The PDK used here is ASAP7 with modified .lib files: the timing, capacitance and power values were changed, while the .lef, .gds and wire RC files are unchanged. All results below are for the modified .lib, and differ from what the original PDK gives.

==> src/rtl/button_debouncer_if.sv <==
// Button debouncer bus: sampled tick/raw levels in, clean level and edge pulses out.
interface button_debouncer_if #(
    parameter int WIDTH = 3
);
    logic             tick;
    logic [WIDTH-1:0] in;
    logic [WIDTH-1:0] level;
    logic [WIDTH-1:0] pressed;
    logic [WIDTH-1:0] released;

    modport master (
        output tick,
        output in,
        input  level,
        input  pressed,
        input  released
    );

    modport slave (
        input  tick,
        input  in,
        output level,
        output pressed,
        output released
    );
endinterface

==> src/rtl/button_debouncer.sv <==
// Tick-gated per-bit debouncer with registered press/release pulses.
// Optional auto-repeat on held buttons: define BUTTON_DEBOUNCER_AUTOREPEAT_EN.
module button_debouncer #(
    parameter int WIDTH         = 3,
    parameter int CNT_WIDTH     = 4,
    parameter int STABLE_COUNT  = 8,
    parameter bit DEFAULT_VALUE = 1'b0,
    parameter int REPEAT_DELAY  = 30,
    parameter int REPEAT_PERIOD = 6
) (
    input logic                clk,
    input logic                nRst,
    button_debouncer_if.slave  bus
);
    localparam logic [CNT_WIDTH-1:0] CNT_MAX   = CNT_WIDTH'(STABLE_COUNT - 1);
    localparam logic [WIDTH-1:0]     LEVEL_RST = {WIDTH{DEFAULT_VALUE}};

    generate
        if (STABLE_COUNT < 1 || STABLE_COUNT > (2 ** CNT_WIDTH) - 1) begin : g_bad_stable
            $error("button_debouncer: STABLE_COUNT out of range for CNT_WIDTH");
        end
        if (REPEAT_DELAY < 1 || REPEAT_PERIOD < 1) begin : g_bad_repeat
            $error("button_debouncer: REPEAT_DELAY and REPEAT_PERIOD must be positive");
        end
    endgenerate

    logic [WIDTH-1:0][CNT_WIDTH-1:0] cnt_q, cnt_d;
    logic [WIDTH-1:0]                level_q, level_d;
    logic [WIDTH-1:0]                pressed_q, pressed_d;
    logic [WIDTH-1:0]                released_q, released_d;

`ifdef BUTTON_DEBOUNCER_AUTOREPEAT_EN
    localparam int RMAX       = (REPEAT_DELAY > REPEAT_PERIOD) ? REPEAT_DELAY : REPEAT_PERIOD;
    localparam int RCNT_WIDTH = $clog2(RMAX + 1);
    localparam logic [RCNT_WIDTH-1:0] R_DELAY  = RCNT_WIDTH'(REPEAT_DELAY);
    localparam logic [RCNT_WIDTH-1:0] R_PERIOD = RCNT_WIDTH'(REPEAT_PERIOD);

    // rfirst marks that the next repeat waits the long initial delay.
    logic [WIDTH-1:0][RCNT_WIDTH-1:0] rcnt_q, rcnt_d;
    logic [WIDTH-1:0]                 rfirst_q, rfirst_d;

    always_comb begin
        cnt_d      = cnt_q;
        level_d    = level_q;
        pressed_d  = '0;
        released_d = '0;
        rcnt_d     = rcnt_q;
        rfirst_d   = rfirst_q;
        for (int i = 0; i < WIDTH; i++) begin
            if (!level_q[i]) begin
                rcnt_d[i]   = '0;
                rfirst_d[i] = 1'b1;
            end
            if (bus.tick) begin
                if (bus.in[i] == level_q[i]) begin
                    cnt_d[i] = '0;
                end else if (cnt_q[i] != CNT_MAX) begin
                    cnt_d[i] = cnt_q[i] + CNT_WIDTH'(1);
                end else begin
                    cnt_d[i]      = '0;
                    level_d[i]    = bus.in[i];
                    pressed_d[i]  = bus.in[i];
                    released_d[i] = ~bus.in[i];
                end
                // A new level always restarts the repeat sequence from scratch.
                if (bus.in[i] != level_q[i] && cnt_q[i] == CNT_MAX) begin
                    rcnt_d[i]   = '0;
                    rfirst_d[i] = 1'b1;
                end else if (level_q[i]) begin
                    if ((rcnt_q[i] + RCNT_WIDTH'(1)) == (rfirst_q[i] ? R_DELAY : R_PERIOD)) begin
                        pressed_d[i] = 1'b1;
                        rcnt_d[i]    = '0;
                        rfirst_d[i]  = 1'b0;
                    end else begin
                        rcnt_d[i] = rcnt_q[i] + RCNT_WIDTH'(1);
                    end
                end
            end
        end
    end

    always_ff @(posedge clk or negedge nRst) begin
        if (!nRst) begin
            rcnt_q   <= '0;
            rfirst_q <= '1;
        end else begin
            rcnt_q   <= rcnt_d;
            rfirst_q <= rfirst_d;
        end
    end
`else
    always_comb begin
        cnt_d      = cnt_q;
        level_d    = level_q;
        pressed_d  = '0;
        released_d = '0;
        for (int i = 0; i < WIDTH; i++) begin
            if (bus.tick) begin
                if (bus.in[i] == level_q[i]) begin
                    cnt_d[i] = '0;
                end else if (cnt_q[i] != CNT_MAX) begin
                    cnt_d[i] = cnt_q[i] + CNT_WIDTH'(1);
                end else begin
                    cnt_d[i]      = '0;
                    level_d[i]    = bus.in[i];
                    pressed_d[i]  = bus.in[i];
                    released_d[i] = ~bus.in[i];
                end
            end
        end
    end
`endif

    always_ff @(posedge clk or negedge nRst) begin
        if (!nRst) begin
            cnt_q      <= '0;
            level_q    <= LEVEL_RST;
            pressed_q  <= '0;
            released_q <= '0;
        end else begin
            cnt_q      <= cnt_d;
            level_q    <= level_d;
            pressed_q  <= pressed_d;
            released_q <= released_d;
        end
    end

    assign bus.level    = level_q;
    assign bus.pressed  = pressed_q;
    assign bus.released = released_q;
endmodule
==> src/flat_wrapper.sv <==
// flat-port wrapper written by rule: the top's interface ports become plain ports
module button_debouncer_flat 
#(
    parameter int WIDTH         = 3,
    parameter int CNT_WIDTH     = 4,
    parameter int STABLE_COUNT  = 8,
    parameter bit DEFAULT_VALUE = 1'b0,
    parameter int REPEAT_DELAY  = 30,
    parameter int REPEAT_PERIOD = 6
)
  (clk, nRst, bus_tick, bus_in, bus_level, bus_pressed, bus_released);
  button_debouncer_if #(.WIDTH(WIDTH)) bus_i ();
  input logic clk;
  input logic nRst;
  input wire logic [$bits(bus_i.tick)-1:0] bus_tick;
  input wire logic [$bits(bus_i.in)-1:0] bus_in;
  output wire logic [$bits(bus_i.level)-1:0] bus_level;
  output wire logic [$bits(bus_i.pressed)-1:0] bus_pressed;
  output wire logic [$bits(bus_i.released)-1:0] bus_released;
  assign bus_i.tick = bus_tick;
  assign bus_i.in = bus_in;
  assign bus_level = bus_i.level;
  assign bus_pressed = bus_i.pressed;
  assign bus_released = bus_i.released;
  button_debouncer #(.WIDTH(WIDTH), .CNT_WIDTH(CNT_WIDTH), .STABLE_COUNT(STABLE_COUNT), .DEFAULT_VALUE(DEFAULT_VALUE), .REPEAT_DELAY(REPEAT_DELAY), .REPEAT_PERIOD(REPEAT_PERIOD)) u_core (.clk(clk), .nRst(nRst), .bus(bus_i));
endmodule
==> config.mk <==
export PLATFORM = asap7
export DESIGN_NAME = button_debouncer_flat
export DESIGN_NICKNAME = d
export VERILOG_FILES = /design/src/rtl/button_debouncer_if.sv /design/src/rtl/button_debouncer.sv /design/src/flat_wrapper.sv
export SDC_FILE = /design/constraint.sdc
export NUM_CORES = 1
export LEC_CHECK = 0
export CAP_MARGIN = 30
export CORE_MARGIN = 1
export CORE_UTILIZATION = 60
export CORNER = TC
export DETAILED_ROUTE_END_ITERATION = 6
export DONT_BUFFER_PORTS = 1
export GPL_TIMING_DRIVEN = 0
export PLACE_DENSITY = 0.88
export SETUP_SLACK_MARGIN = 2.0
export SYNTH_ARGS = -nofsm -noshare
export SYNTH_HDL_FRONTEND = slang
export SYNTH_SLANG_ARGS = --single-unit
export TC_NLDM_LIB_FILES = /design/modified/asap7sc7p5t_AO_RVT_TT_nldm_211120.lib /design/modified/asap7sc7p5t_INVBUF_RVT_TT_nldm_220122.lib /design/modified/asap7sc7p5t_OA_RVT_TT_nldm_211120.lib /design/modified/asap7sc7p5t_SIMPLE_RVT_TT_nldm_211120.lib /design/modified/asap7sc7p5t_SEQ_RVT_TT_nldm_220123.lib
==> constraint.sdc <==
# times in ps, capacitances in fF
create_clock -name clk -period 215 [get_ports clk]
set_input_delay 21.5 -clock clk [delete_from_list [all_inputs] [get_ports clk]]
set_output_delay 21.5 -clock clk [all_outputs]
set_load 0.5 [all_outputs]
==> asap7_excerpts/config.mk <==
# Some lines of asap7/config.mk
# A value set with ?= is a default, which the design's own settings replace.
export DONT_USE_CELLS          = *x1p*_ASAP7* *xp*_ASAP7*
export DONT_USE_CELLS          += SDF* ICG*
export IO_PLACER_H             ?= M4
export IO_PLACER_V             ?= M5
export PLACE_DENSITY ?= 0.60
export MIN_ROUTING_LAYER       ?= M2
export MIN_CLK_ROUTING_LAYER   ?= M4
export MAX_ROUTING_LAYER       ?= M7
==> asap7_excerpts/tech.lef <==
# Some lines of asap7/lef/asap7_tech_1x_201209.lef
LAYER M1
  TYPE ROUTING ;
  DIRECTION VERTICAL ;
  PITCH 0.036 ;
  WIDTH 0.018 ;
END M1
LAYER M2
  TYPE ROUTING ;
  DIRECTION HORIZONTAL ;
  WIDTH 0.018 ;
  PITCH 0.045 0.036 ;
END M2
LAYER M3
  TYPE ROUTING ;
  DIRECTION VERTICAL ;
  PITCH 0.036 ;
  WIDTH 0.018 ;
END M3
LAYER M4
  TYPE ROUTING ;
  DIRECTION HORIZONTAL ;
  PITCH 0.048 ;
  WIDTH 0.024 ;
END M4
LAYER M5
  TYPE ROUTING ;
  DIRECTION VERTICAL ;
  PITCH 0.048 ;
  WIDTH 0.024 ;
END M5
LAYER M6
  TYPE ROUTING ;
  DIRECTION HORIZONTAL ;
  PITCH 0.064 ;
  WIDTH 0.032 ;
END M6
LAYER M7
  TYPE ROUTING ;
  DIRECTION VERTICAL ;
  PITCH 0.064 ;
  WIDTH 0.032 ;
  TYPE ROUTING ;
  DIRECTION VERTICAL ;
END M7
# Some lines of asap7/lef/asap7sc7p5t_28_R_1x_220121a.lef
SITE asap7sc7p5t
  CLASS CORE ;
  SIZE 0.054 BY 0.270 ;
END asap7sc7p5t
==> asap7_excerpts/setRC.tcl <==
# Some lines of asap7/setRC.tcl
# Resistance in kohm and capacitance in fF, per um of wire. Final timing uses extracted values instead.
set_layer_rc -layer M2 -resistance 4.62311E-02 -capacitance 1.84542E-01
set_layer_rc -layer M3 -resistance 3.63251E-02 -capacitance 1.53955E-01
set_layer_rc -layer M4 -resistance 2.03083E-02 -capacitance 1.89434E-01
set_layer_rc -layer M5 -resistance 1.93005E-02 -capacitance 1.71593E-01
set_layer_rc -layer M6 -resistance 1.18619E-02 -capacitance 1.76146E-01
set_layer_rc -layer M7 -resistance 1.25311E-02 -capacitance 1.47030E-01
set_wire_rc -signal -resistance 3.23151E-02 -capacitance 1.73323E-01
set_wire_rc -clock -resistance 5.13971E-02 -capacitance 1.44549E-01
==> asap7_excerpts/modified/cells.lib <==
/* modified .lib: these are not the original PDK's values */
/* Excerpt of the modified library that the flow read. Cells: for some kinds of gate, the type with
   the most total area after synthesis (run 1). It also covers part of the worst setup path after
   synthesis (run 1). Delay tables are given for some arcs of that path, cut to the rows and columns
   near its slews and loads. The other tables are samples, cut to their first index points. All
   files have the units and conditions of the first. Other cells, attributes and tables are omitted.
   */
/* /design/modified/asap7sc7p5t_AO_RVT_TT_nldm_211120.lib (modified) */
library (asap7sc7p5t_AO_RVT_TT_nldm_211120) {
  delay_model : table_lookup;
  capacitive_load_unit (1,ff);
  leakage_power_unit : "1pW";
  time_unit : "1ps";
  voltage_unit : "1V";
  nom_voltage : 0.7;
  lu_table_template (delay_template_7x7_x1) {
    variable_1 : input_net_transition;
    variable_2 : total_output_net_capacitance;
  }
  cell (AO21x1_ASAP7_75t_R) {
    area : 0.08748;
    leakage_power () {
      value : 172.293;
    }
    pin (Y) {
      direction : output;
      function : "(A1 * A2) + (B)";
      timing () {
        related_pin : "A1";
        timing_sense : positive_unate;
        timing_type : combinational;
        cell_rise (delay_template_7x7_x1) {
          index_1 ("5, 10");
          index_2 ("0.72, 1.44, 2.88");
          values ( \
            "13.9677, 16.7091, 21.6907", \
            "14.8958, 17.6359, 22.6129" \
          );
        }
      }
    }
    pin (A1) {
      direction : input;
      capacitance : 0.4337;
    }
    pin (A2) {
      direction : input;
      capacitance : 0.444616;
    }
    pin (B) {
      direction : input;
      capacitance : 0.445175;
    }
  }
}
/* /design/modified/asap7sc7p5t_INVBUF_RVT_TT_nldm_220122.lib (modified) */
library (asap7sc7p5t_INVBUF_RVT_TT_nldm_211120) {
  lu_table_template (delay_template_7x7_x1) {
    variable_1 : input_net_transition;
    variable_2 : total_output_net_capacitance;
  }
  power_lut_template (power_template_7x7_x1) {
    variable_1 : input_transition_time;
    variable_2 : total_output_net_capacitance;
  }
  cell (BUFx12f_ASAP7_75t_R) {
    area : 0.26244;
    leakage_power () {
      value : 1776.24;
    }
    pin (Y) {
      direction : output;
      function : "A";
      timing () {
        related_pin : "A";
        timing_sense : positive_unate;
        timing_type : combinational;
        cell_rise (delay_template_7x7_x1) {
          index_1 ("5, 10");
          index_2 ("5.76, 11.52, 23.04");
          values ( \
            "18.9827, 22.219, 27.8399", \
            "21.2012, 24.4337, 30.0606" \
          );
        }
      }
    }
    pin (A) {
      direction : input;
      capacitance : 1.96802;
    }
  }
  cell (INVx1_ASAP7_75t_R) {
    area : 0.04374;
    leakage_power () {
      value : 123.804;
    }
    pin (Y) {
      direction : output;
      function : "!A";
      timing () {
        related_pin : "A";
        timing_sense : negative_unate;
        timing_type : combinational;
        cell_rise (delay_template_7x7_x1) {
          index_1 ("5, 10");
          index_2 ("0.72, 1.44, 2.88");
          values ( \
            "7.80508, 11.1206, 17.6003", \
            "9.83028, 13.126, 19.5636" \
          );
        }
      }
      internal_power () {
        related_pin : "A";
        rise_power (power_template_7x7_x1) {
          index_1 ("5, 10");
          index_2 ("0.72, 1.44, 2.88");
          values ( \
            "0.116713, 0.119767, 0.12183", \
            "0.111588, 0.114468, 0.115351" \
          );
        }
      }
    }
    pin (A) {
      direction : input;
      capacitance : 0.557935;
    }
  }
}
/* /design/modified/asap7sc7p5t_OA_RVT_TT_nldm_211120.lib (modified) */
library (asap7sc7p5t_OA_RVT_TT_nldm_211120) {
  lu_table_template (delay_template_7x7_x1) {
    variable_1 : input_net_transition;
    variable_2 : total_output_net_capacitance;
  }
  cell (OA21x2_ASAP7_75t_R) {
    area : 0.10206;
    leakage_power () {
      value : 286.293;
    }
    pin (Y) {
      direction : output;
      function : "(A1 * B) + (A2 * B)";
      timing () {
        related_pin : "A2";
        timing_sense : positive_unate;
        timing_type : combinational;
        cell_rise (delay_template_7x7_x1) {
          index_1 ("5, 10, 20");
          index_2 ("1.44, 2.88");
          values ( \
            "25.6109, 30.2016", \
            "27.4486, 32.0409", \
            "31.3519, 35.9861" \
          );
        }
      }
    }
    pin (A1) {
      direction : input;
      capacitance : 0.460388;
    }
    pin (A2) {
      direction : input;
      capacitance : 0.48546;
    }
    pin (B) {
      direction : input;
      capacitance : 0.475303;
    }
  }
}
/* /design/modified/asap7sc7p5t_SIMPLE_RVT_TT_nldm_211120.lib (modified) */
library (asap7sc7p5t_SIMPLE_RVT_TT_nldm_211120) {
  lu_table_template (delay_template_7x7_x1) {
    variable_1 : input_net_transition;
    variable_2 : total_output_net_capacitance;
  }
  power_lut_template (power_template_7x7_x1) {
    variable_1 : input_transition_time;
    variable_2 : total_output_net_capacitance;
  }
  cell (AND3x1_ASAP7_75t_R) {
    area : 0.08748;
    leakage_power () {
      value : 161.216;
    }
    pin (Y) {
      direction : output;
      function : "(A * B * C)";
      timing () {
        related_pin : "A";
        timing_sense : positive_unate;
        timing_type : combinational;
        cell_rise (delay_template_7x7_x1) {
          index_1 ("5, 10, 20");
          index_2 ("0.72, 1.44");
          values ( \
            "20.808, 24.4013", \
            "22.039, 25.6773", \
            "24.7618, 28.2955" \
          );
        }
      }
      internal_power () {
        related_pin : "C";
        rise_power (power_template_7x7_x1) {
          index_1 ("5, 10");
          index_2 ("0.72, 1.44");
          values ( \
            "0.0673049, 0.0702408", \
            "0.0650916, 0.067893" \
          );
        }
      }
    }
    pin (A) {
      direction : input;
      capacitance : 0.501292;
    }
    pin (B) {
      direction : input;
      capacitance : 0.470063;
    }
    pin (C) {
      direction : input;
      capacitance : 0.469446;
    }
  }
  cell (NAND2x1_ASAP7_75t_R) {
    area : 0.08748;
    leakage_power () {
      value : 172.435;
    }
    pin (Y) {
      direction : output;
      function : "(!A) + (!B)";
      timing () {
        related_pin : "A";
        timing_sense : negative_unate;
        timing_type : combinational;
        cell_rise (delay_template_7x7_x1) {
          index_1 ("5, 10");
          index_2 ("0.72, 1.44, 2.88");
          values ( \
            "9.6507, 12.4074, 17.7842", \
            "11.246, 14.0932, 19.4521" \
          );
        }
      }
    }
    pin (A) {
      direction : input;
      capacitance : 1.04959;
    }
    pin (B) {
      direction : input;
      capacitance : 1.04975;
    }
  }
  cell (NOR2x1_ASAP7_75t_R) {
    area : 0.08748;
    leakage_power () {
      value : 146.072;
    }
    pin (Y) {
      direction : output;
      function : "(!A * !B)";
      timing () {
        related_pin : "A";
        timing_sense : negative_unate;
        timing_type : combinational;
        cell_rise (delay_template_7x7_x1) {
          index_1 ("10, 20");
          index_2 ("0.72, 1.44, 2.88");
          values ( \
            "9.48967, 11.9779, 16.8667", \
            "11.5903, 14.3591, 19.2741" \
          );
        }
      }
    }
    pin (A) {
      direction : input;
      capacitance : 1.00136;
    }
    pin (B) {
      direction : input;
      capacitance : 1.01718;
    }
  }
  cell (OR3x1_ASAP7_75t_R) {
    area : 0.08748;
    leakage_power () {
      value : 151.143;
    }
    pin (Y) {
      direction : output;
      function : "(A) + (B) + (C)";
      timing () {
        related_pin : "A";
        timing_sense : positive_unate;
        timing_type : combinational;
        cell_fall (delay_template_7x7_x1) {
          index_1 ("40, 80, 160");
          index_2 ("1.44, 2.88");
          values ( \
            "30.261, 34.9236", \
            "36.7002, 41.4947", \
            "46.0601, 51.0005" \
          );
        }
      }
    }
    pin (A) {
      direction : input;
      capacitance : 0.627;
    }
    pin (B) {
      direction : input;
      capacitance : 0.586246;
    }
    pin (C) {
      direction : input;
      capacitance : 0.586549;
    }
  }
  cell (TIEHIx1_ASAP7_75t_R) {
    area : 0.04374;
    leakage_power () {
      value : 1.27141;
    }
    pin (H) {
      direction : output;
      function : "1";
    }
  }
  cell (XNOR2x2_ASAP7_75t_R) {
    area : 0.16038;
    leakage_power () {
      value : 314.594;
    }
    pin (Y) {
      direction : output;
      function : "(A * B) + (!A * !B)";
      timing () {
        related_pin : "A";
        timing_sense : positive_unate;
        timing_type : combinational;
        when : "B";
        cell_rise (delay_template_7x7_x1) {
          index_1 ("5, 10, 20");
          index_2 ("1.44, 2.88");
          values ( \
            "19.6628, 22.9812", \
            "20.6995, 24.0175", \
            "22.7182, 26.0251" \
          );
        }
      }
    }
    pin (A) {
      direction : input;
      capacitance : 0.962928;
    }
    pin (B) {
      direction : input;
      capacitance : 0.930945;
    }
  }
}
/* /design/modified/asap7sc7p5t_SEQ_RVT_TT_nldm_220123.lib (modified) */
library (asap7sc7p5t_SEQ_RVT_TT_nldm_220123) {
  lu_table_template (delay_template_7x7) {
    variable_1 : input_net_transition;
    variable_2 : total_output_net_capacitance;
  }
  power_lut_template (passive_power_template_7x1) {
    variable_1 : input_transition_time;
  }
  cell (DFFASRHQNx1_ASAP7_75t_R) {
    area : 0.37908;
    leakage_power () {
      value : 438.604;
    }
    pin (QN) {
      direction : output;
      function : "IQN";
      timing () {
        related_pin : "CLK";
        timing_sense : non_unate;
        timing_type : rising_edge;
        cell_fall (delay_template_7x7) {
          index_1 ("5, 10");
          index_2 ("0.72, 1.44, 2.88, 5.76");
          values ( \
            "70.1038, 77.8982, 90.0696, 108.065", \
            "72.3973, 80.2096, 92.3868, 110.382" \
          );
        }
      }
    }
    pin (CLK) {
      direction : input;
      capacitance : 0.342545;
      internal_power () {
        when : "(!D * !RESETN * !SETN * !QN)";
        rise_power (passive_power_template_7x1) {
          index_1 ("5, 10, 20");
          values ( \
            "0.170889, 0.169029, 0.165906" \
          );
        }
      }
    }
    pin (D) {
      direction : input;
      capacitance : 0.415642;
    }
    pin (RESETN) {
      direction : input;
      capacitance : 0.547445;
    }
    pin (SETN) {
      direction : input;
      capacitance : 0.798793;
    }
    ff (IQN,IQNN) {
      clear : "!SETN";
      clocked_on : "CLK";
      next_state : "!D";
      preset : "!RESETN";
    }
  }
}
# results with the modified .lib
======== Cells and area after synthesis (run 1), for the excerpt's cell types ========
instances and area
  cell                          count  total area (um^2)
  DFFASRHQNx1                   21     7.961
  AND3x1                        9      0.787
  INVx1                         18     0.787
  OR3x1                         9      0.787
  AO21x1                        8      0.700
  BUFx12f                       2      0.525
  NOR2x1                        6      0.525
  XNOR2x2                       3      0.481
  OA21x2                        3      0.306
  NAND2x1                       3      0.262
  TIEHIx1                       1      0.044
  types not in the excerpt (5)  11     1.239
  total                         94     14.405

======== Slew, load and delay along the worst setup path after synthesis (run 1) ========
OpenSTA, ideal clock, no wires.
launch
  path kind ............................... reg-to-reg
  clock arrival at the launching flip-flop .. 0.0 ps
arcs
  cell         pins       edges         input slew (ps)  load (fF)  arc delay (ps)
  DFFASRHQNx1  CLK -> QN  rise -> fall  0.0              2.74       86.5
  OR3x1        A -> Y     fall -> fall  49.7             2.46       35.1
  NOR2x1       A -> Y     fall -> rise  18.8             1.42       14.0
  OA21x2       A2 -> Y    rise -> rise  16.6             0.42       26.7
at the end point
  arrival ................................. 162.4 ps
  data required time ...................... 189.1 ps
  setup slack ............................. 26.7 ps

# results with the modified .lib
==> results of run 1 <==
[per-layer routing]
| metal | part of all wire, % | GRT usage (%) | routed length [um] |
|---|---|---|---|
| M2 | 33 | 12.05 | 71 |
| M3 | 55 | 12.29 | 117 |
| M4 | 8.5 | 1.630 | 18 |
| M5 | 2.8 | 1.664 | 6 |
| M6 | 0 | 0 | 0 |
| M7 | 0 | 0 | 0 |
[placed cells by master (no fill, tap or decap)]
cell type / synthesis / routed
OR3x1: 9 / 9
INVx5: 1 / 1
BUFx2: 0 / 17
AND4x1: 1 / 1
BUFx12f: 2 / 2
AO21x1: 8 / 8
OA21x2: 3 / 3
TIEHIx1: 1 / 21
DFFASRHQNx1: 21 / 21
AND3x1: 9 / 9
XNOR2x2: 3 / 3
AND4x2: 2 / 2
AO21x2: 1 / 1
AOI21x1: 6 / 6
NAND2x1: 3 / 3
NOR2x1: 6 / 6
INVx1: 18 / 18
[repair_timing]
action	CTS	global route
resized for setup	0	0
endpoints found under the hold margin	42	1
hold buffers	12	1
[cells in the mapped netlist (all sizes together)]
master	count
INV	19
AOI21	6
OA21	3
DFFASRHQN	21
XNOR2	3
TIEHI	1
AO21	9
OR3	9
AND4	3
NAND2	3
BUF	2
AND3	9
NOR2	6
[worst register-to-register path: stages, from the launching register on]
cell and delay, ps:
DFFASRHQNx1 107, OR3x1 38, NOR2x1 16, OA21x2 29
[flip-flops by register name, indices dropped and copies added, names as in the netlist]
name	cells
u_core.bus.pressed	3
u_core.bus.level	3
u_core.bus.released	3
u_core.cnt_q	12
[layout make-up]
class,instances,area [um2]
Buffer,2,0.5249
Tap cell,34,0.9914
Sequential cell,21,7.961
Timing Repair Buffer,13,0.9477
Fill cell,101,4.797
Tie cell,21,0.9185
Multi-Input combinational cell,51,4.986
Clock buffer,4,0.2916
Inverter,19,0.8894
[through the flow]
step	worst slack, ps	std cells	utilization, %
floorplan	26.73	114	-
global placement	20.00	148	72.94
detailed placement	14.33	148	72.94
CTS	8.244	164	78.17
global route	2.238	165	78.50
finish	6.685	165	78.50
[power groups by stage]
stage	Clock, mW	Sequential (mW)	Combinational, mW
after detailed placement	0	0.103	0.0706
after global routing	0.0448	0.103	0.0816
after CTS	0.0419	0.101	0.0764
final	0.0425	0.101	0.0766
after global placement	0	0.101	0.0682
after floorplan	0	0.0985	0.0641
[worst paths after layout]
path	startpoint	to	slack (ps)	depth (start not counted)
max	u_core.cnt_q[4]$_DFFE_PN0P_	u_core.bus.level[1]$_DFFE_PN0P_	7	3
min	nRst	u_core.cnt_q[4]$_DFFE_PN0P_	-0.9	3
max reg2reg	u_core.cnt_q[4]$_DFFE_PN0P_	u_core.bus.level[1]$_DFFE_PN0P_	7	3
min reg2reg	u_core.cnt_q[10]$_DFFE_PN0P_	u_core.cnt_q[10]$_DFFE_PN0P_	67	1
max in group asynchronous	nRst	u_core.cnt_q[3]$_DFFE_PN0P_	185	3
min in group clk	bus_in[2]	u_core.bus.released[2]$_DFF_PN0_	3	4
[kinds of logic after synthesis]
family / Yosys count
other: 1
DFF: 21
and+or+nand+nor: 30
buffers and inverters: 21
AOI/OAI and AO/OA: 18
xor gates and xnor gates: 3
==> reports/metrics.cfg, run 1 <==
[outcome]
violations = negative hold slack
status = finished, violations left

[floorplan]
core_area_um2 = 22.31
die-area_um2 = 47.60
ioPinCount = 15
fp.dieW_um = 6.899
start_util_pct = 64.58
num_rows = 17
die_h_um = 6.899

[placement]
postPlaceCellArea_um2 = 16.27
io_buffers = 0
post-dp-hpwl_um = 156.3
place_congestion = 0.4803

[yosys]
synth_area_um2 = 14.41
synth_xor_area_share_pct = 3.340
synth_cell_type_count = 16
synth_fa_ha_area_share_pct = 0
yosys-top-cells-area = DFFASRHQNx1 (55%), AND3x1 (5.5%), INVx1 (5.5%)
synth_cells = 94
yosys_register_bits = 21
yosysSeqAreaShare_pct = 55.26
synth-compound-area-share_pct = 12.55
yosysTopAreaCellShare_pct = 55.26
synth_comb_area_leader = simple AND/OR/NAND/NOR gates
yosys_warnings = 1
yosys.area.top_type = DFFASRHQNx1
syn_avg_cell_area_um2 = 0.1532
synth_simple_gate_area_share_pct = 18.72

[sta]
hold_ws_ps = -0.9016
final-hold-violation-count = 6
rsz0062_at_grt = false
fin_crit_sh_pct = 96.89
tns_ps = 0
clock-skew-final_ps = 4.450
maxSlewHeadroom_pct = 73.29
drv_slew = 0
tightest_slew_ps = 85.47
setup_viol = 0
max_freq_mhz = 4800
min_period_ps = 208.3

[worst_setup_path]
slowest_delay_ps = 107
worstSetupStartpointType = register
cp_num_buf_inv = 0
cp.required_ps = 250
critical_path_class = reg2reg
path_delay_family = flip-flops
worstPathCellList = OR3x1, NOR2x1, OA21x2
endpoint_kind = register
critPathSlowestCell = DFFASRHQNx1
crit_arrival_ps = 243
path_max_fanout = 5

[routing]
num_vias = 936
drtPass1Iterations = 3
vias_per_cell = 5.673
drtIter0Drc = 21
routed_wl_um = 213
ant_nets = 0
remaining_drc_errors = 0
wire_per_inst_um = 1.291

[grt]
grt_max_degree = 22
grt_usage_pct = 5.692
grt_pass1_vias = 843
grt_pass1_wl_um = 365
grt-ovfl-total = 0

[power]
leakage_nw = 17.93
share_comb_of_total_power_pct = 34.8
pwr-share-seq_pct = 45.8
p_sw_mw = 0.09315
p_clk_share_pct = 19.3
power_density_nw_per_um2 = 12550
swShare_pct = 42.38
intPower_mw = 0.1266
fin_total_pwr_mw = 0.2198
vdd_drop_max_uv = 6377

[clock_network]
cts_setup_buffers = 0
cts-root-buf = BUFx2
numCtsBuffers = 3
h-tree-depth = 1
cts_max_path_buffers = 2
cts_tree = done
clk_pin_slew_ps = 37
insertion_delay_ps = 55
cts_sinks = 21

[finish]
drive_above_1_share_pct = 22.14
final_nets = 138
syn_to_final_growth_pct = 21.56
final_cell_area_um2 = 17.51
antenna_cells = 0

[job]
maxCapViolCount = 0

[worst_hold_path]
hold_class = in2async

Note: power is estimated with default switching activity, not from simulation.
==> run 2: changes to the inputs <==
- PLACE_DENSITY: 0.88 -> unset
- PLACE_DENSITY_LB_ADDON: unset -> 0.2
# results with the modified .lib
==> reports/metrics.cfg, run 2 (synthesis gave the netlist of run 1 again) <==
[sta]
clock-skew-final_ps = 3.502
final-hold-violation-count = 0
hold_ws_ps = 2.216
rsz0062_at_grt = false
tightest_slew_ps = 83.93
min_period_ps = 204.6
fin_crit_sh_pct = 95.16
setup_ws_ps = 10.41
maxSlewHeadroom_pct = 73.77
setup_viol = 0
tns_ps = 0
drv_slew = 0
max_freq_mhz = 4888

[placement]
dp.cells = 148
postPlaceCellArea_um2 = 16.27
preCtsSetupSlack_ps = 16.33
post-dp-hpwl_um = 149
place_congestion = 0.4630
io_buffers = 0

[finish]
syn_to_final_growth_pct = 21.05
antenna_cells = 0
final_nets = 137
final_cells = 164
final_cell_area_um2 = 17.44
fin_util_pct = 78.17
largest_register_ffs = 12
regMostFlops = u_core.cnt_q
final_cell_mix = DFFASRHQNx1 (21), TIEHIx1 (21), INVx1 (18), BUFx2 (16)
drive_above_1_share_pct = 21.54

[routing]
vias_per_cell = 5.543
routed_wl_um = 204
wl_m2_um = 69
wl_m3_um = 110
num_vias = 909
drtIter0Drc = 24
remaining_drc_errors = 0
ant_nets = 0
wire_per_inst_um = 1.244
wl_m4_um = 17
drtPass1Iterations = 2

[floorplan]
ioPinCount = 15
start_util_pct = 64.58
die_h_um = 6.899
core_area_um2 = 22.31
fp.dieW_um = 6.899
die-area_um2 = 47.60
num_rows = 17

[worst_hold_path]
hold_class = in2reg
holdPathStages = 3
hp-start = bus_in[0]
min_to = u_core.bus.pressed[0]$_DFF_PN0_

[power]
vdd_drop_max_uv = 5391
leakage_nw = 17.78
fin_total_pwr_mw = 0.2187
power_density_nw_per_um2 = 12540

[grt]
grt_usage_pct = 5.660
grt_pass1_vias = 840
grt_max_degree = 22
grt_pass1_wl_um = 358
grt-ovfl-total = 0

[job]
maxCapViolCount = 0

[clock_network]
insertion_delay_ps = 54
clk_pin_slew_ps = 35
numCtsBuffers = 3
cts-root-buf = BUFx2
cts_max_path_buffers = 2
cts_sinks = 21
cts_tree = done
h-tree-depth = 1
cts_setup_buffers = 0

[worst_setup_path]
cp.required_ps = 250
endpoint_kind = register
crit_arrival_ps = 239
path_max_fanout = 5
worst-r2r-setup-slack_ps = 10
ff2ff_path_depth = 3
worstSetupStartpointType = register
rr_endpoint = u_core.bus.level[0]$_DFFE_PN0P_
worstReg2RegStart = u_core.cnt_q[0]$_DFFE_PN0P_
critical_path_class = reg2reg

[outcome]
status = complete, no violations

[run 2: changes by cell type in the layout (fill, tap and decap cells not counted), sizes merged]
cell  before  now
BUF       19   18
[run 2: per-layer routing]
metal	part of all wire [%]	track usage, %
M5	3.4	2.277
M7	0	0
M6	0	0
M4	8.3	1.630
M2	34	11.96
M3	54	11.77
[run 2: layout make-up]
class,count,area (um2)
inverter,19,0.8894
sequential,21,7.961
buffer,2,0.5249
clock buffer,4,0.2916
multi-input combinational,51,4.986
timing repair buffer,12,0.8748
tap,34,0.9914
fill,112,4.870
tie,21,0.9185
[run 2: worst max path at each step]
stage | to | cells past startpoint | from | slack (ps)
finish | u_core.bus.level[0]$_DFFE_PN0P_ | 3 | u_core.cnt_q[0]$_DFFE_PN0P_ | 10
global placement | u_core.bus.level[0]$_DFFE_PN0P_ | 3 | u_core.cnt_q[0]$_DFFE_PN0P_ | 21
floorplan | u_core.bus.level[1]$_DFFE_PN0P_ | 3 | u_core.cnt_q[4]$_DFFE_PN0P_ | 27
global route | bus_level[2] | 1 | u_core.bus.level[2]$_DFFE_PN0P_ | 3
CTS | u_core.bus.level[0]$_DFFE_PN0P_ | 3 | u_core.cnt_q[0]$_DFFE_PN0P_ | 9
detailed placement | u_core.bus.level[2]$_DFFE_PN0P_ | 3 | u_core.cnt_q[8]$_DFFE_PN0P_ | 16
[run 2: what timing repair did]
action	4_1_cts	5_1_grt
endpoints found under the hold margin	42	0
hold buffers	12	0
gates resized for setup	0	0
[run 2: power breakdown]
part | internal, mW | total, mW | leakage (nW) | switching [mW]
Sequential | 0.0750 | 0.101 | 4.71 | 0.0259
Combinational | 0.0369 | 0.0766 | 12.5 | 0.0397
Clock | 0.0145 | 0.0410 | 0.592 | 0.0265
[run 2: critical path: stages (launching register included)]
cell	delay (ps)
DFFASRHQNx1	104
OR3x1	37
NOR2x1	15
OA21x2	28
==> run 3: changes to the inputs <==
--- a/config.mk
+++ b/config.mk
@@ -8,4 +8,6 @@
 export CAP_MARGIN = 30
+export CELL_PAD_IN_SITES_DETAIL_PLACEMENT = 1
+export CELL_PAD_IN_SITES_GLOBAL_PLACEMENT = 2
 export CORE_MARGIN = 1
-export CORE_UTILIZATION = 60
+export CORE_UTILIZATION = 41
 export CORNER = TC
--- a/constraint.sdc
+++ b/constraint.sdc
@@ -4,2 +4,2 @@
 set_output_delay 21.5 -clock clk [all_outputs]
-set_load 0.5 [all_outputs]
+set_load 1 [all_outputs]
# results with the modified .lib
==> reports/metrics.cfg, run 3 (synthesis gave the netlist of run 1 again) <==
[floorplan]
num_rows = 21
core_area_um2 = 33.37
fp.dieW_um = 7.927
start_util_pct = 43.16
ioPinCount = 15
die_h_um = 7.927
die-area_um2 = 62.84

[worst_setup_path]
cp.required_ps = 256
critical_path_class = reg2reg
crit_arrival_ps = 253
path_max_fanout = 4
worst-r2r-setup-slack_ps = 3
slowest_delay_ps = 91
endpoint_kind = register
worstSetupStartpointType = register
rr_endpoint = u_core.cnt_q[5]$_DFFE_PN0P_
cp_num_buf_inv = 1
critPathSlowestCell = DFFASRHQNx1
worstPathCellList = BUFx3, XNOR2x2, AND4x1, AO21x1
ff2ff_path_depth = 4
worstReg2RegStart = u_core.bus.level[1]$_DFFE_PN0P_
path_delay_family = flip-flops

[routing]
routed_wl_um = 250
wire_per_inst_um = 1.420
vias_per_cell = 5.324
num_vias = 937
drtIter0Drc = 26
ant_nets = 0
remaining_drc_errors = 0
drtPass1Iterations = 4

[power]
vdd_drop_max_uv = 5923
pwr-share-seq_pct = 42.1
power_density_nw_per_um2 = 13250
p_clk_share_pct = 23.3
p_sw_mw = 0.09979
share_comb_of_total_power_pct = 34.7
intPower_mw = 0.1406
swShare_pct = 41.50
leakage_nw = 19.63
fin_total_pwr_mw = 0.2404

[sta]
rsz0062_at_grt = true
maxSlewHeadroom_pct = 73.45
setup_viol = 0
drv_slew = 0
setup_ws_ps = 2.777
tightest_slew_ps = 84.97
fin_crit_sh_pct = 98.71
min_period_ps = 212.2
final-hold-violation-count = 0
clock-skew-final_ps = 5.256
max_freq_mhz = 4712
hold_ws_ps = 9.358

[finish]
regMostFlops = u_core.cnt_q
fillers = 247
drive_above_1_share_pct = 25.37
seqCellArea_um2 = 7.961
antenna_cells = 0
syn_to_final_growth_pct = 26.01
final_nets = 141
largest_register_ffs = 12
final_cell_mix = DFFASRHQNx1 (21), TIEHIx1 (21), BUFx2 (17), INVx1 (16)
multiInputGateArea_um2 = 4.986
fin_util_pct = 54.39

[outcome]
status = complete, no violations

[placement]
io_buffers = 0
post-dp-hpwl_um = 170.8
preCtsSetupSlack_ps = 14.71
place_congestion = 0.4646

[grt]
grt_pass1_wl_um = 413
grt_usage_pct = 5.495
grt_max_degree = 22
grt_pass1_vias = 964
grt-ovfl-total = 0

[clock_network]
h-tree-depth = 1
cts_tree = done
numCtsBuffers = 3
clk_pin_slew_ps = 40
insertion_delay_ps = 57
cts_max_path_buffers = 2
cts_sinks = 21
cts-root-buf = BUFx2

[job]
maxCapViolCount = 0

[worst_hold_path]
hp-start = bus_tick
hold_class = in2reg
min_to = u_core.cnt_q[0]$_DFFE_PN0P_
holdPathStages = 4

[run 3: through the flow]
stage          TNS, ps  instances  cell area (um2)
2_1_floorplan        0        114            15.28
3_3_place_gp         0        156            16.50
4_1_cts              0        173            17.88
3_5_place_dp         0        156            16.50
6_report             0        176            18.15
5_1_grt         -2.704        176            18.15
[run 3: routing by layer]
metal | wire (um) | global-route usage, %
M3 | 128 | 12.42
M7 | 0 | 0
M4 | 22 | 2.342
M2 | 84 | 9.452
M5 | 15 | 2.571
M6 | 0 | 0
[run 3: final cells by class]
class	count	share of cell area [%]
Multi-Input combinational cell	51	27.47
Clock buffer	4	2.329
Inverter	19	5.060
Timing Repair Buffer	16	6.586
Tap cell	42	6.747
Buffer	2	2.892
Sequential cell	21	43.86
Tie cell	21	5.060
[run 3: how the worst max path moves through the flow]
stage / cells past startpoint / start / slack (ps) / to
6_report: 4 / u_core.bus.level[1]$_DFFE_PN0P_ / 3 / u_core.cnt_q[5]$_DFFE_PN0P_
5_1_grt: 4 / u_core.bus.level[1]$_DFFE_PN0P_ / -2 / u_core.cnt_q[5]$_DFFE_PN0P_
4_1_cts: 1 / u_core.bus.level[2]$_DFFE_PN0P_ / 3 / bus_level[2]
3_5_place_dp: 3 / u_core.cnt_q[0]$_DFFE_PN0P_ / 15 / u_core.bus.level[0]$_DFFE_PN0P_
3_3_place_gp: 3 / u_core.cnt_q[0]$_DFFE_PN0P_ / 20 / u_core.bus.level[0]$_DFFE_PN0P_
2_1_floorplan: 3 / u_core.cnt_q[4]$_DFFE_PN0P_ / 26 / u_core.bus.level[1]$_DFFE_PN0P_
[run 3: power by group through the flow]
stage | clock network [mW] | logic [mW] | registers [mW]
after floorplan | 0 | 0.0654 | 0.0985
after global placement | 0 | 0.0708 | 0.102
after detailed placement | 0 | 0.0731 | 0.103
after CTS | 0.0567 | 0.0790 | 0.101
after global routing | 0.0600 | 0.0888 | 0.103
final | 0.0559 | 0.0834 | 0.101
[run 3: timing repair]
action                                  4_1_cts  5_1_grt
hold endpoints to repair                     42        9
hold buffers                                 13        1
resized for setup                             0        2
setup buffers                                 0        2
endpoints found under the setup margin        0        4
[run 3: worst min-delay path, stage by stage]
cell and delay [ps]:
BUFx2 21, BUFx12f 24, AND3x1 16, AO21x1 14
